===== config.mk =====
export PLATFORM = asap7
export DESIGN_NAME = uart_tx
export DESIGN_NICKNAME = d
export VERILOG_FILES = /design/src/rtl/uart_pkg.sv /design/src/rtl/uart_baud_gen.sv /design/src/rtl/uart_tx.sv
export SDC_FILE = /design/constraint.sdc
export NUM_CORES = 1
export LEC_CHECK = 0
export BUFFER_PORTS_ARGS = -buffer_cell BUFx2_ASAP7_75t_R
export CAP_MARGIN = 20
export CELL_PAD_IN_SITES_DETAIL_PLACEMENT = 1
export CELL_PAD_IN_SITES_GLOBAL_PLACEMENT = 1
export CORE_ASPECT_RATIO = 0.9
export CORE_MARGIN = 0.75
export CORE_UTILIZATION = 48
export CORNER = TC
export CTS_CLUSTER_SIZE = 25
export DETAILED_ROUTE_END_ITERATION = 8
export PLACE_DENSITY_LB_ADDON = 0.1
export REMOVE_ABC_BUFFERS = 1
export SYNTH_ARGS = -nofsm -noshare
export SYNTH_HDL_FRONTEND = slang
export SYNTH_SLANG_ARGS = --single-unit
export TNS_END_PERCENT = 10

===== constraint.sdc =====
# times in ps, capacitances in fF
create_clock -name clk_i -period 619 [get_ports clk_i]
set_input_delay 30.95 -clock clk_i [delete_from_list [all_inputs] [get_ports clk_i]]
set_output_delay 30.95 -clock clk_i [all_outputs]
set_load 2 [all_outputs]

===== src/rtl/uart_pkg.sv =====
// rtl/uart_pkg.sv - shared state encoding and line constants for the uart transmitter
package uart_pkg;

    typedef enum logic [2:0] {
        TX_IDLE,
        TX_START,
        TX_DATA,
        TX_PARITY,
        TX_STOP
    } uart_tx_state_e;

    localparam logic UART_IDLE_LEVEL = 1'b1;

endpackage


===== src/rtl/uart_baud_gen.sv =====
// rtl/uart_baud_gen.sv - latched baud divisor and bit-period tick counter
module uart_baud_gen #(
    parameter int DIV_WIDTH = 16
) (
    input  logic                 clk_i,
    input  logic                 rst_i,
    input  logic                 start_i,
    input  logic [DIV_WIDTH-1:0] div_i,
    output logic                 tick_o
);

    logic [DIV_WIDTH-1:0] div_q;
    logic [DIV_WIDTH-1:0] cnt_q;

    assign tick_o = (cnt_q == (div_q - DIV_WIDTH'(1)));

    // The divisor is captured only at frame start so mid-frame changes are ignored.
    always_ff @(posedge clk_i) begin
        if (rst_i) begin
            div_q <= DIV_WIDTH'(1);
            cnt_q <= '0;
        end else if (start_i) begin
            div_q <= (div_i == '0) ? DIV_WIDTH'(1) : div_i;
            cnt_q <= '0;
        end else if (tick_o) begin
            cnt_q <= '0;
        end else begin
            cnt_q <= cnt_q + DIV_WIDTH'(1);
        end
    end

endmodule


===== src/rtl/uart_tx.sv =====
// rtl/uart_tx.sv - fifo-draining uart transmitter; UART_TX_PARITY_EN adds a parity bit
module uart_tx
    import uart_pkg::*;
#(
    parameter int DATA_WIDTH = 8,
    parameter int DIV_WIDTH  = 16,
    parameter int STOP_BITS  = 1,
    parameter int PARITY_ODD = 0
) (
    input  logic                  clk_i,
    input  logic                  rst_i,
    input  logic                  en_i,
    input  logic [DIV_WIDTH-1:0]  div_i,
    input  logic                  fifo_empty_i,
    input  logic [DATA_WIDTH-1:0] fifo_data_i,
    output logic                  fifo_rd_o,
    output logic                  tx_o,
    output logic                  busy_o
);

    localparam int BIT_W = (DATA_WIDTH > 2) ? $clog2(DATA_WIDTH) : 2;

    uart_tx_state_e        state_q, state_d;
    logic [BIT_W-1:0]      bit_q, bit_d;
    logic [DATA_WIDTH-1:0] sh_q, sh_d;
    logic                  par_q;
    logic                  tx_q, tx_d;
    logic                  busy_q;
    logic                  rd;
    logic                  pop_ok;
    logic                  tick;

    assign pop_ok    = en_i & ~fifo_empty_i & ~rst_i;
    assign fifo_rd_o = rd;
    assign tx_o      = tx_q;
    assign busy_o    = busy_q;

    uart_baud_gen #(
        .DIV_WIDTH(DIV_WIDTH)
    ) u_baud (
        .clk_i  (clk_i),
        .rst_i  (rst_i),
        .start_i(rd),
        .div_i  (div_i),
        .tick_o (tick)
    );

    always_comb begin
        state_d = state_q;
        bit_d   = bit_q;
        sh_d    = sh_q;
        rd      = 1'b0;
        case (state_q)
            TX_IDLE: begin
                if (pop_ok) begin
                    rd      = 1'b1;
                    state_d = TX_START;
                    sh_d    = fifo_data_i;
                    bit_d   = '0;
                end
            end
            TX_START: begin
                if (tick) begin
                    state_d = TX_DATA;
                    bit_d   = '0;
                end
            end
            TX_DATA: begin
                if (tick) begin
                    sh_d = sh_q >> 1;
                    if (bit_q == BIT_W'(DATA_WIDTH - 1)) begin
                        bit_d = '0;
`ifdef UART_TX_PARITY_EN
                        state_d = TX_PARITY;
`else
                        state_d = TX_STOP;
`endif
                    end else begin
                        bit_d = bit_q + BIT_W'(1);
                    end
                end
            end
            TX_PARITY: begin
                if (tick) begin
                    state_d = TX_STOP;
                    bit_d   = '0;
                end
            end
            TX_STOP: begin
                if (tick) begin
                    if (bit_q == BIT_W'(STOP_BITS - 1)) begin
                        bit_d = '0;
                        // Chain straight into the next frame without an idle cycle.
                        if (pop_ok) begin
                            rd      = 1'b1;
                            state_d = TX_START;
                            sh_d    = fifo_data_i;
                        end else begin
                            state_d = TX_IDLE;
                        end
                    end else begin
                        bit_d = bit_q + BIT_W'(1);
                    end
                end
            end
            default: state_d = TX_IDLE;
        endcase

        // The line level is registered from the next state so tx_o lines up with state_q.
        case (state_d)
            TX_START:  tx_d = 1'b0;
            TX_DATA:   tx_d = sh_d[0];
            TX_PARITY: tx_d = par_q;
            default:   tx_d = UART_IDLE_LEVEL;
        endcase
    end

    always_ff @(posedge clk_i) begin
        if (rst_i) begin
            state_q <= TX_IDLE;
            bit_q   <= '0;
            sh_q    <= '0;
            par_q   <= 1'b0;
            tx_q    <= UART_IDLE_LEVEL;
            busy_q  <= 1'b0;
        end else begin
            state_q <= state_d;
            bit_q   <= bit_d;
            sh_q    <= sh_d;
            tx_q    <= tx_d;
            busy_q  <= (state_d != TX_IDLE);
            if (rd) begin
                par_q <= (^fifo_data_i) ^ 1'(PARITY_ODD);
            end
        end
    end

endmodule


# Word level (Yosys, flattened, before mapping)
# Cells that the tools add are included.
# totals
regBits,49
input_bits,28
out_inout_bits,3
# op_classes
addsub,3
n_eq_ne,14
muxes,27
n_bitwise,4
reduce_logical,11
# ops
cell,n
$mux 3,13
$mux 8,4
$pmux 8 s3,1
$add 16x1->16 const B,1
$eq 16x16->1,1
$logic_not 16->1,1
$mux 16,1
$sub 16x1->16 const B,1
$pmux 3 s5,1
$eq 3x2->1 const B,4
$pmux 3 s4,1
$ne 2x2->1 const B,4
$reduce_xor 8->1,1
$eq 3x1->1 const B,2
$eq 3x3->1 const B,2
$logic_not 3->1,2
$reduce_bool 3->1,2
$reduce_and 5->1,1
$mux 1,4
$reduce_and 4->1,1
$reduce_bool 4->1,1
$add 3x1->3 const B,1
$pmux 1 s3,1
$reduce_or 3->1,1
5 further kinds,7

# Depth between registers and ports, before layout
# Gate-level depths: netlist of run 1.
# logic_depth
word_depth,9
ltp_mapped,12

# Hierarchy
# Synthesis of run 1 repeated with hierarchy kept, for this count alone.
# unflattened
cells_unflattened,318
area_unflattened_um2,42.967
# by_module_without_submodules
module,n_inst,cells_per_inst,area_each_um2,seq_area_each_um2
uart_baud_gen,1,185,25.923,9.331
uart_tx,1,133,17.044,4.957

# Worst setup path after synthesis of run 1
# Ideal clock, no wire load.
# synth_path
kind,reg-to-reg
startpoint,reg u_baud.div_q[4]
endpoint,reg u_baud.div_q[4]
setup_time_ps,17.6
t_arrival_ps,439.3
setup_slack_ps,162.0
path_stages_with_launch,12
n_path_buf,2
synth_period_minus_slack_ps,457.0
cell_sequence,DFFHQNx1 AND5x2 AND4x1 XNOR2x2 OA211x2 OR5x2 OA21x2 OR2x2 BUFx12f BUFx12f OAI21x1 OA21x2
# synth_via
elab_chain_len,4
# synth_lines
element,line_no,rtl
start: declaration,uart_baud_gen.sv:12,logic [DIV_WIDTH-1:0] div_q;
start signal: assignment,uart_baud_gen.sv:23,div_q <= (div_i == '0) ? DIV_WIDTH'(1) : div_i;
$sub 16x1->16,uart_baud_gen.sv:15,assign tick_o = (cnt_q == (div_q - DIV_WIDTH'(1)));
$eq 16x16->1,uart_baud_gen.sv:15,
$mux 1,uart_tx.sv:90,if (tick) begin
$pmux 1 s2,uart_tx.sv:53,case (state_q)
# No other way between the ends.
# A chain may end at the register's enable or synchronous reset.

# Worst setup path in the final report of run 1
# layout_path
startpoint,reg u_baud.div_q[1]
endpoint,out fifo_rd_o
# layout_via
elab_chain_len,4
# layout_lines
element,line_no,rtl
$sub 16x1->16,uart_baud_gen.sv:15,
$eq 16x16->1,uart_baud_gen.sv:15,
$mux 1,uart_tx.sv:90,
$pmux 1 s2,uart_tx.sv:53,
end: declaration,uart_tx.sv:16,"output logic fifo_rd_o,"
# No other way between the ends.

==> results of run 1 <==
## layer usage
| layer | global-route usage, % | routed length [µm] | up-vias |
|---|---|---|---|
| M4 | 1.91 | 33 | 24 |
| M3 | 17.6 | 423 | 81 |
| M1 | - | - | 1330 |
| M2 | 21.5 | 418 | 1803 |
| M7 | 0 | 0 | - |
| M6 | 0 | 0 | 0 |
| M5 | 1.82 | 18 | 0 |
## layout make-up
class | instances | area [µm²]
multi-input cells | 263 | 28.4
well taps | 68 | 1.98
repair buffers | 49 | 3.63
flip-flops and latches | 49 | 14.3
inverters | 31 | 1.37
fillers | 693 | 44.2
clock buffers | 8 | 0.846
## worst paths after layout
check,start,endpoint,slack [ps],cells past startpoint
min,fifo_data_i[7],sh_q[7],4,4
min reg2reg,par_q,par_q,65,2
max reg2reg,u_baud.div_q[1],u_baud.div_q[11],89,10
max,u_baud.div_q[1],fifo_rd_o,66,9
## worst reg2reg max path, stage by stage, from the launching register on
cell	delay [ps]
DFFHQNx1	85
AND3x2	52
AND4x1	47
XNOR2x2	39
OA211x2	30
OR5x2	58
OA21x2	38
OR2x2	64
BUFx3	60
OAI21x1	20
OA21x2	25
## power by group
part	switching, mW	total [mW]	internal [mW]
Sequential	0.00860	0.109	0.101
Clock	0.0303	0.0536	0.0233
Combinational	0.0245	0.0548	0.0303
Total	0.0633	0.218	0.154
## registers in the layout, indices dropped and copies added, names as in the netlist
signal / cells
u_baud.cnt_q: 16
u_baud.div_q: 16
sh_q: 8
tx_o: 1
busy_o: 1
state_q: 3
bit_q: 3
par_q: 1
## repair_timing
item / CTS / global route
endpoints found under the setup margin: 0 / 0
hold buffers: 15 / 0
hold endpoints to repair: 15 / 0
## layout by cell type (no fill, tap or decap), types with 2 or more instances in the layout
master,count
AND4x1,7
DFFHQNx1,49
AND3x1,23
AO32x1,2
OR4x1,8
NOR2x1,20
OA21x2,32
AO21x1,12
OR3x1,30
BUFx2,51
NAND3x1,3
AND5x1,2
BUFx3,4
AND3x2,2
OR2x2,11
OAI21x1,27
NAND2x1,18
OR5x1,5
BUFx10,2
XOR2x2,10
OA211x2,7
NOR3x1,5
AND2x2,9
AOI21x1,7
INVx1,30
XNOR2x2,17
## cell families after synthesis
family / Yosys count
xor gates and xnor gates: 28
DFF: 49
buffers and inverters: 53
and+or+nand+nor: 145
AOI/OAI and AO/OA: 90
## through the flow
step	cells	cell area, µm²	hold WS (ps)	power [mW]	worst slack (ps)
after floorplan	343	44.0	25.7	0.155	71.5
after global placement	445	48.5	59.4	0.166	103
after detailed placement	445	48.5	59.7	0.167	96.7
after CTS	468	50.5	2.80	0.219	63.5
after global routing	468	50.5	1.78	0.224	45.2
final	468	50.5	3.98	0.218	65.6
==> impl_metrics.env, run 1 <==
export IMPL_endpoint_kind="output pin"
export IMPL_status="completed"
export IMPL_dp_hpwl_um=667
export IMPL_synthCells=365
export IMPL_io_buffers=30
export IMPL_fmax_mhz=1810
export IMPL_synth_area_leaders="DFFHQNx1 (31%), OA21x2 (7.1%), OAI21x1 (6.8%)"
export IMPL_die_area_um2=128
export IMPL_synth_seq_cells=49
export IMPL_synth_comb_area_leader="simple AND/OR/NAND/NOR gates"
export IMPL_synth_xor_xnor_area_share_pct=9.75
export IMPL_max_cap_viol_count=0
export IMPL_utilization_pct=53.3
export IMPL_post_route_period_util_pct=89.4
export IMPL_drt_pre_antenna_iters=2
export IMPL_max_slew_margin_pct=55.9
export IMPL_crit_type="reg -> out"
export IMPL_cp_top_family="simple AND/OR/NAND/NOR gates"
export IMPL_grt_pass1_wl_mm=1.45
export IMPL_routed_wl_um=894
export IMPL_grt_overflow_total=0
export IMPL_worst_pin_slew_ps=141
export IMPL_die_y_um=10.8
export IMPL_post_drt_wl_per_cell_um=1.91
export IMPL_yosysMostFrequentCell="DFFHQNx1"
export IMPL_avgSynthCellArea_um2=0.127
export IMPL_clock_root_buffer="BUFx2"
export IMPL_via_count=3238
export IMPL_critPathBufInv=2
export IMPL_synthFlopType="DFFHQNx1"
export IMPL_rsz0062_at_grt="no"
export IMPL_via_per_inst=6.92
export IMPL_min_period_ps=553
export IMPL_synthesis_area_um2=46.2
export IMPL_grt_max_degree=27
export IMPL_fin_nets=427
export IMPL_required_ps=588
export IMPL_cp_max_fo=21
export IMPL_seq_area_frac_synth_pct=30.9
export IMPL_clock_sinks=49
export IMPL_p_leak_nw=44.9
export IMPL_synth_compound_area_share_pct=21.4
export IMPL_final_hold_violation_count=0
export IMPL_cts_tree="built"
export IMPL_report_final_slew_viol_count=0
export IMPL_ir_drop_mv=1.65
export IMPL_yosys_area_share_adder_pct=0
export IMPL_tns_ps=0
export IMPL_hp_class="in -> reg"
export IMPL_skew_ps=7.40
export IMPL_die_w_um=11.8
export IMPL_ios=31
export IMPL_arrival_ps=522
export IMPL_ant_nets=0
export IMPL_yosysWarnings=1
export IMPL_insertion_delay_ps=59
export IMPL_synth_simple_area_share_pct=30.2
export IMPL_htreeDepth=2
export IMPL_synth_commonest_cells="DFFHQNx1 (49), OA21x2 (32), INVx1 (30), OR3x1 (30), OAI21x1 (27)"
export IMPL_synth_top_area_share_pct=30.9
export IMPL_core_area_um2=94.7
export IMPL_area_growth_pct=9.21
export IMPL_setup_viol=0
export IMPL_clk_path_buf_depth=2
export IMPL_grt_pass1_vias=3169
export IMPL_cts_repair_resized=0
export IMPL_cts_buffers=5
export IMPL_clkTransAtPathRegs_ps=46
export IMPL_cts_setup_buffers=0
export IMPL_synthArstFlopShare_pct=0
export IMPL_route_detailed_drc=0
export IMPL_path_cells="AND3x2 > AND4x1 > XNOR2x2 > OA211x2 > OR5x2 > OA21x2 > OR2x2 > INVx2 > BUFx2"
export IMPL_power_density_nw_per_um2=4310
export IMPL_num_rows=34
export IMPL_diodes=0
export IMPL_track_usage_pct=8.85
export IMPL_cp_slowest_cell="DFFHQNx1"
export IMPL_critPathMaxStageDelay_ps=85
export IMPL_start_kind="flip-flop"
export IMPL_gp_routability_congestion=0.549
export IMPL_start_util_pct=48.8
export IMPL_ys_types=34
export IMPL_synth_top_area_cell="DFFHQNx1"
export IMPL_first_iter_violations=69
export IMPL_drive_above_1_share_pct=37.8
Power figures use the tool's default switching activity.
==> inputs of run 2 (changes only) <==
--- a/config.mk
+++ b/config.mk
@@ -5,16 +5,15 @@
 export SDC_FILE = /design/constraint.sdc
 export NUM_CORES = 1
 export LEC_CHECK = 0
-export BUFFER_PORTS_ARGS = -buffer_cell BUFx2_ASAP7_75t_R
 export CAP_MARGIN = 20
 export CELL_PAD_IN_SITES_DETAIL_PLACEMENT = 1
 export CELL_PAD_IN_SITES_GLOBAL_PLACEMENT = 1
 export CORE_ASPECT_RATIO = 0.9
-export CORE_MARGIN = 0.75
-export CORE_UTILIZATION = 48
+export CORE_UTILIZATION = 50
 export CORNER = TC
 export CTS_CLUSTER_SIZE = 25
 export DETAILED_ROUTE_END_ITERATION = 8
+export DONT_BUFFER_PORTS = 1
 export PLACE_DENSITY_LB_ADDON = 0.1
 export REMOVE_ABC_BUFFERS = 1
 export SYNTH_ARGS = -nofsm -noshare
==> run 2 against run 1 <==
  * Sequential power hardly changed
  * Final area decreased by 1.0%
  * Register-to-register slack got worse by 17 ps
  * Non-clock buffer count is 4 lower
  * Flip-flop and latch count did not move
  * Total power down 2.9%
  * Critical path depth grew 2
  * Worst setup slack better by 6.0 ps
  * Sequential share of layout area is 0.29 points higher
  * Via count fell by 0.19%
  * Die area up 5.4%
  * Worst hold slack got worse by 0.12 ps
  * Critical path type is now reg -> reg
  * Largest power group unchanged
==> impl_metrics.env, run 2 (synthesis results as in run 1) <==
export IMPL_dp_hpwl_um=623
export IMPL_insertion_delay_ps=61
export IMPL_die_w_um=12.1
export IMPL_crit_top_cell="OA21x2"
export IMPL_crit_path_end="u_baud.div_q[10]"
export IMPL_top_regs="u_baud.cnt_q x16, u_baud.div_q x16, sh_q x8"
export IMPL_drt_pre_antenna_iters=4
export IMPL_grt_busiest_layer="M2"
export IMPL_p_leak_nw=44.6
export IMPL_grt_pass1_vias=3120
export IMPL_diodes=0
export IMPL_route_detailed_drc=0
export IMPL_via_per_inst=7.00
export IMPL_required_ps=670
export IMPL_drive_above_1_share_pct=37.1
export IMPL_final_hold_violation_count=0
export IMPL_fin_hold_ws_ps=3.87
export IMPL_cts_tree="built"
export IMPL_r2r_end="u_baud.div_q[10]"
export IMPL_power_density_nw_per_um2=4230
export IMPL_die_y_um=11.1
export IMPL_status="completed"
export IMPL_max_cap_viol_count=0
export IMPL_htreeDepth=2
export IMPL_min_period_ps=547
export IMPL_io_buffers=0
export IMPL_reg2reg_slack_ps=72
export IMPL_r2r_start="u_baud.div_q[6]"
export IMPL_grt_pass1_wl_mm=1.44
export IMPL_dp_slack_ps=96.5
export IMPL_num_rows=33
export IMPL_layout_commonest_cell="DFFHQNx1"
export IMPL_worst_pin_slew_ps=143
export IMPL_max_slew_margin_pct=55.4
export IMPL_arrival_ps=599
export IMPL_clock_root_buffer="BUFx2"
export IMPL_ios=31
export IMPL_core_area_um2=90.0
export IMPL_gp_routability_congestion=0.539
export IMPL_grt_max_degree=27
export IMPL_endpoint_kind="flip-flop"
export IMPL_ff2ff_path_depth=11
export IMPL_globalRoutem4Util_pct=2.46
export IMPL_clock_sinks=49
export IMPL_crit_start="u_baud.div_q[6]"
export IMPL_start_kind="flip-flop"
export IMPL_cp_slowest_cell="DFFHQNx1"
export IMPL_cts_repair_resized=0
export IMPL_grt_overflow_total=0
export IMPL_routed_wl_um=896
export IMPL_setup_viol=0
export IMPL_hp_class="in -> reg"
export IMPL_ir_drop_mv=2.07
export IMPL_rsz0062_at_grt="no"
export IMPL_crit_type="reg -> reg"
export IMPL_fin_nets=423
export IMPL_clk_path_buf_depth=2
export IMPL_critPathMaxStageDelay_ps=94
export IMPL_area_growth_pct=8.11
export IMPL_die_area_um2=135
export IMPL_p_total_mw=0.211
export IMPL_post_drt_wl_per_cell_um=1.94
export IMPL_start_util_pct=51.4
export IMPL_report_final_slew_viol_count=0
export IMPL_first_iter_violations=99
export IMPL_track_usage_pct=8.17
export IMPL_layout_common_cells="DFFHQNx1 (49), BUFx2 (48), OA21x2 (32), INVx1 (30), OR3x1 (30)"
export IMPL_fin_ws_ps=71.6
export IMPL_post_route_period_util_pct=88.4
export IMPL_ant_nets=0
export IMPL_tns_ps=0
export IMPL_via_count=3232
export IMPL_clkTransAtPathRegs_ps=47
export IMPL_cts_buffers=5
export IMPL_path_cells="AND5x2 > AND4x1 > XNOR2x2 > OA211x2 > OR5x2 > OA21x2 > OR2x2 > BUFx3 > OAI21x1 > OA21x2 > BUFx2"
export IMPL_use_m2_pct=19.8
export IMPL_cp_max_fo=26
export IMPL_grt_use_m3_pct=15.5
export IMPL_fmax_mhz=1830
export IMPL_skew_ps=8.15
## run 2: worst min path at each step
stage	start	endpoint	slack, ps	cells after the start
floorplan	rst_i	bit_q[0]	26	1
global placement	rst_i	bit_q[0]	29	1
detailed placement	rst_i	bit_q[0]	29	1
CTS	div_i[9]	u_baud.div_q[9]	0.2	3
global route	div_i[4]	u_baud.div_q[4]	0.3	3
finish	div_i[4]	u_baud.div_q[4]	4	3
## run 2: where the power goes
part / total (mW) / switching (mW) / internal [mW]
logic: 0.0532 / 0.0227 / 0.0305
registers: 0.110 / 0.00908 / 0.101
clock network: 0.0485 / 0.0321 / 0.0164
## run 2: metal layers
metal | part of all wire (%) | wire length, µm
M3 | 47 | 421
M5 | 3.0 | 27
M7 | 0 | 0
M2 | 44 | 398
M6 | 0 | 0
M4 | 5.5 | 49
## run 2: what timing repair did
item | in CTS | in global routing
endpoints found under the hold margin | 24 | 9
setup endpoints to repair | 0 | 0
setup buffers | 0 | 0
hold buffers | 34 | 9
## run 2: area by class of cell
type,instances,area (µm²)
clock buffers,6,0.569
clock inverters,2,0.146
fillers,675,40.0
inverters,31,1.37
multi-input cells,263,28.4
flip-flops and latches,49,14.3
well taps,66,1.92
repair buffers,45,3.31
## run 2: per-stage QoR
stage,instances,util (%),instance area (µm²)
global route,462,55.5,50.0
detailed placement,411,51.3,46.1
finish,462,55.5,50.0
global placement,411,51.3,46.1
CTS,453,54.8,49.3
floorplan,343,-,44.0
## run 2: worst max-delay path, delay by kind of cell (launching register included)
family / cells / cell delay [ps]
AND/OR/NAND/NOR: 4 / 207
XOR/XNOR: 1 / 39
flip-flops: 1 / 94
buffers and inverters: 2 / 72
AO/OA/AOI/OAI: 4 / 112
==> inputs of run 3 (changes only) <==
--- a/config.mk
+++ b/config.mk
@@ -9,11 +9,12 @@
 export CELL_PAD_IN_SITES_DETAIL_PLACEMENT = 1
 export CELL_PAD_IN_SITES_GLOBAL_PLACEMENT = 1
 export CORE_ASPECT_RATIO = 0.9
-export CORE_UTILIZATION = 50
+export CORE_UTILIZATION = 45
 export CORNER = TC
 export CTS_CLUSTER_SIZE = 25
 export DETAILED_ROUTE_END_ITERATION = 8
 export DONT_BUFFER_PORTS = 1
+export HOLD_SLACK_MARGIN = 6.0
 export PLACE_DENSITY_LB_ADDON = 0.1
 export REMOVE_ABC_BUFFERS = 1
 export SYNTH_ARGS = -nofsm -noshare
==> constraint.sdc (replaced) <==
# times in ps, capacitances in fF
create_clock -name clk_i -period 485 [get_ports clk_i]
set_input_delay 24.25 -clock clk_i [delete_from_list [all_inputs] [get_ports clk_i]]
set_output_delay 24.25 -clock clk_i [all_outputs]
set_load 2 [all_outputs]
==> run 3 against run 2 <==
  * Flip-flop and latch count is the same
  * Final area grew 4.4%
  * Sequential power grew 25%
  * Critical path type is now reg -> out
  * Largest cell class unchanged
  * Largest power group unchanged
==> impl_metrics.env, run 3 (synthesis results as in run 1) <==
export IMPL_fin_ws_ps=18.8
export IMPL_die_y_um=11.6
export IMPL_grt_pass1_vias=3260
export IMPL_route_detailed_drc=0
export IMPL_worst_pin_slew_ps=137
export IMPL_hp_class="in -> reg"
export IMPL_max_slew_margin_pct=57.0
export IMPL_crit_top_cell="BUFx3"
export IMPL_required_ps=461
export IMPL_endpoint_kind="output pin"
export IMPL_p_leak_nw=48.3
export IMPL_routed_wl_um=946
export IMPL_dp_hpwl_um=663
export IMPL_n_fill_cell=708
export IMPL_p_clk_share_pct=25.7
export IMPL_setup_viol=0
export IMPL_drt_pre_antenna_iters=2
export IMPL_layout_commonest_cell="BUFx2"
export IMPL_dp_cells=427
export IMPL_ff_latch_area_um2=14.3
export IMPL_status="completed"
export IMPL_holdPathStages=2
export IMPL_power_switching_mw=0.0832
export IMPL_fin_cells=486
export IMPL_track_usage_pct=8.02
export IMPL_dr_wl_m4_um=79
export IMPL_wl_m3_um=423
export IMPL_clk_path_buf_depth=2
export IMPL_top_regs="u_baud.cnt_q x16, u_baud.div_q x16, sh_q x8"
export IMPL_layout_common_cells="BUFx2 (49), DFFHQNx1 (48), OA21x2 (32), INVx1 (30), OR3x1 (30)"
export IMPL_skew_ps=4.61
export IMPL_ir_drop_mv=2.46
export IMPL_die_w_um=12.7
export IMPL_ant_nets=0
export IMPL_final_hold_violation_count=0
export IMPL_report_final_slew_viol_count=0
export IMPL_ios=31
export IMPL_p_int_mw=0.204
export IMPL_die_area_um2=147
export IMPL_post_drt_wl_per_cell_um=1.95
export IMPL_power_density_nw_per_um2=5500
export IMPL_rsz0062_at_grt="no"
export IMPL_clock_sinks=49
export IMPL_clock_root_buffer="BUFx4"
export IMPL_cts_buffers=5
export IMPL_start_util_pct=46.0
export IMPL_wl_m2_um=423
export IMPL_htreeDepth=2
export IMPL_max_cap_viol_count=0
export IMPL_utilization_pct=51.9
export IMPL_via_per_inst=6.94
export IMPL_multi_input_area_um2=28.4
export IMPL_area_growth_pct=12.9
export IMPL_via_count=3373
export IMPL_start_kind="flip-flop"
export IMPL_combinationalPowerShare_pct=26.5
export IMPL_path_cells="BUFx3 > XOR2x2 > OR4x1 > OA211x2 > OR3x1 > OR5x2 > OA21x2 > OR2x6 > INVx2 > BUFx3"
export IMPL_cp_slowest_cell="DFFHQNx2"
export IMPL_drive_above_1_share_pct=40.4
export IMPL_cp_max_fo=8
export IMPL_critPathMaxStageDelay_ps=76
export IMPL_num_rows=35
export IMPL_insertion_delay_ps=60
export IMPL_min_period_ps=466
export IMPL_fin_nets=443
export IMPL_post_route_period_util_pct=96.1
export IMPL_grt_max_degree=25
export IMPL_ff2ff_path_depth=12
export IMPL_sequentialPowerShare_pct=47.8
export IMPL_first_iter_violations=68
export IMPL_crit_type="reg -> out"
export IMPL_dp_slack_ps=22.7
export IMPL_gp_routability_congestion=0.555
export IMPL_p_sw_share_pct=29.0
export IMPL_io_buffers=0
export IMPL_grt_overflow_total=0
export IMPL_grt_pass1_wl_mm=1.53
export IMPL_clkTransAtPathRegs_ps=29
export IMPL_diodes=0
export IMPL_cts_tree="built"
export IMPL_arrival_ps=442
export IMPL_fmax_mhz=2140
export IMPL_core_area_um2=101
==> run 3: cell types whose count changed in the layout (fill, tap and decap cells not counted), moves of 2 or more <==
cell | before | now
BUFx3 | 2 | 14
BUFx6f | 0 | 2
INVx3 | 2 | 0
BUFx4 | 0 | 5
==> run 3: critical path, delay by kind of cell (launching register included) <==
| family | cells | cell delay [ps] |
|---|---|---|
| flip-flops | 1 | 76 |
| buffers and inverters | 3 | 58 |
| AND/OR/NAND/NOR | 4 | 154 |
| AO/OA/AOI/OAI | 2 | 67 |
| XOR/XNOR | 1 | 25 |
==> run 3: metal layers <==
layer  global-route usage [%]  share of wire [%]  vias to the layer above
M7                          0                  0                        -
M2                       19.7                 45                     1847
M5                       1.96                2.1                        0
M1                          -                  -                     1364
M4                       2.72                8.4                       20
M3                       14.7                 45                      142
M6                          0                  0                        0
==> run 3: worst paths after layout <==
check / start / end / slack [ps]
worst max register to register: u_baud.div_q[4] / sh_q[7] / 19
worst max-delay path: u_baud.div_q[4] / fifo_rd_o / 19
worst min-delay path: rst_i / sh_q[6] / 7
worst min register to register: par_q / par_q / 65
==> run 3: area by class of cell <==
| type | instances | share of cell area (%) |
|---|---|---|
| inverter | 31 | 2.63 |
| timing repair buffer | 65 | 9.75 |
| multi-input combinational | 263 | 54.5 |
| tap | 70 | 3.91 |
| sequential | 49 | 27.4 |
| clock buffer | 7 | 1.59 |
| clock inverter | 1 | 0.196 |
==> run 3: per-stage QoR <==
stage	hold WS [ps]	instance area, µm²	power (mW)	TNS (ps)
floorplan	19.0	44.0	0.198	-1605
global placement	26.9	47.4	0.208	0
detailed placement	24.9	47.4	0.208	0
CTS	6.94	51.9	0.287	0
global route	6.18	52.2	0.296	0
finish	6.63	52.2	0.287	0
==> run 3: repair_timing <==
item                                   CTS  global route
gates resized for setup                  1             1
hold buffers                            49             0
setup buffers                            0             2
setup endpoints to repair                1             1
endpoints found under the hold margin   24             0
==> run 3: power by group through the flow <==
| stage | Combinational [mW] | Sequential, mW | Clock, mW |
|---|---|---|---|
| after floorplan | 0.0541 | 0.144 | 0 |
| final | 0.0762 | 0.137 | 0.0737 |
| after global placement | 0.0652 | 0.142 | 0 |
| after detailed placement | 0.0657 | 0.142 | 0 |
| after global routing | 0.0803 | 0.138 | 0.0782 |
| after CTS | 0.0753 | 0.137 | 0.0742 |
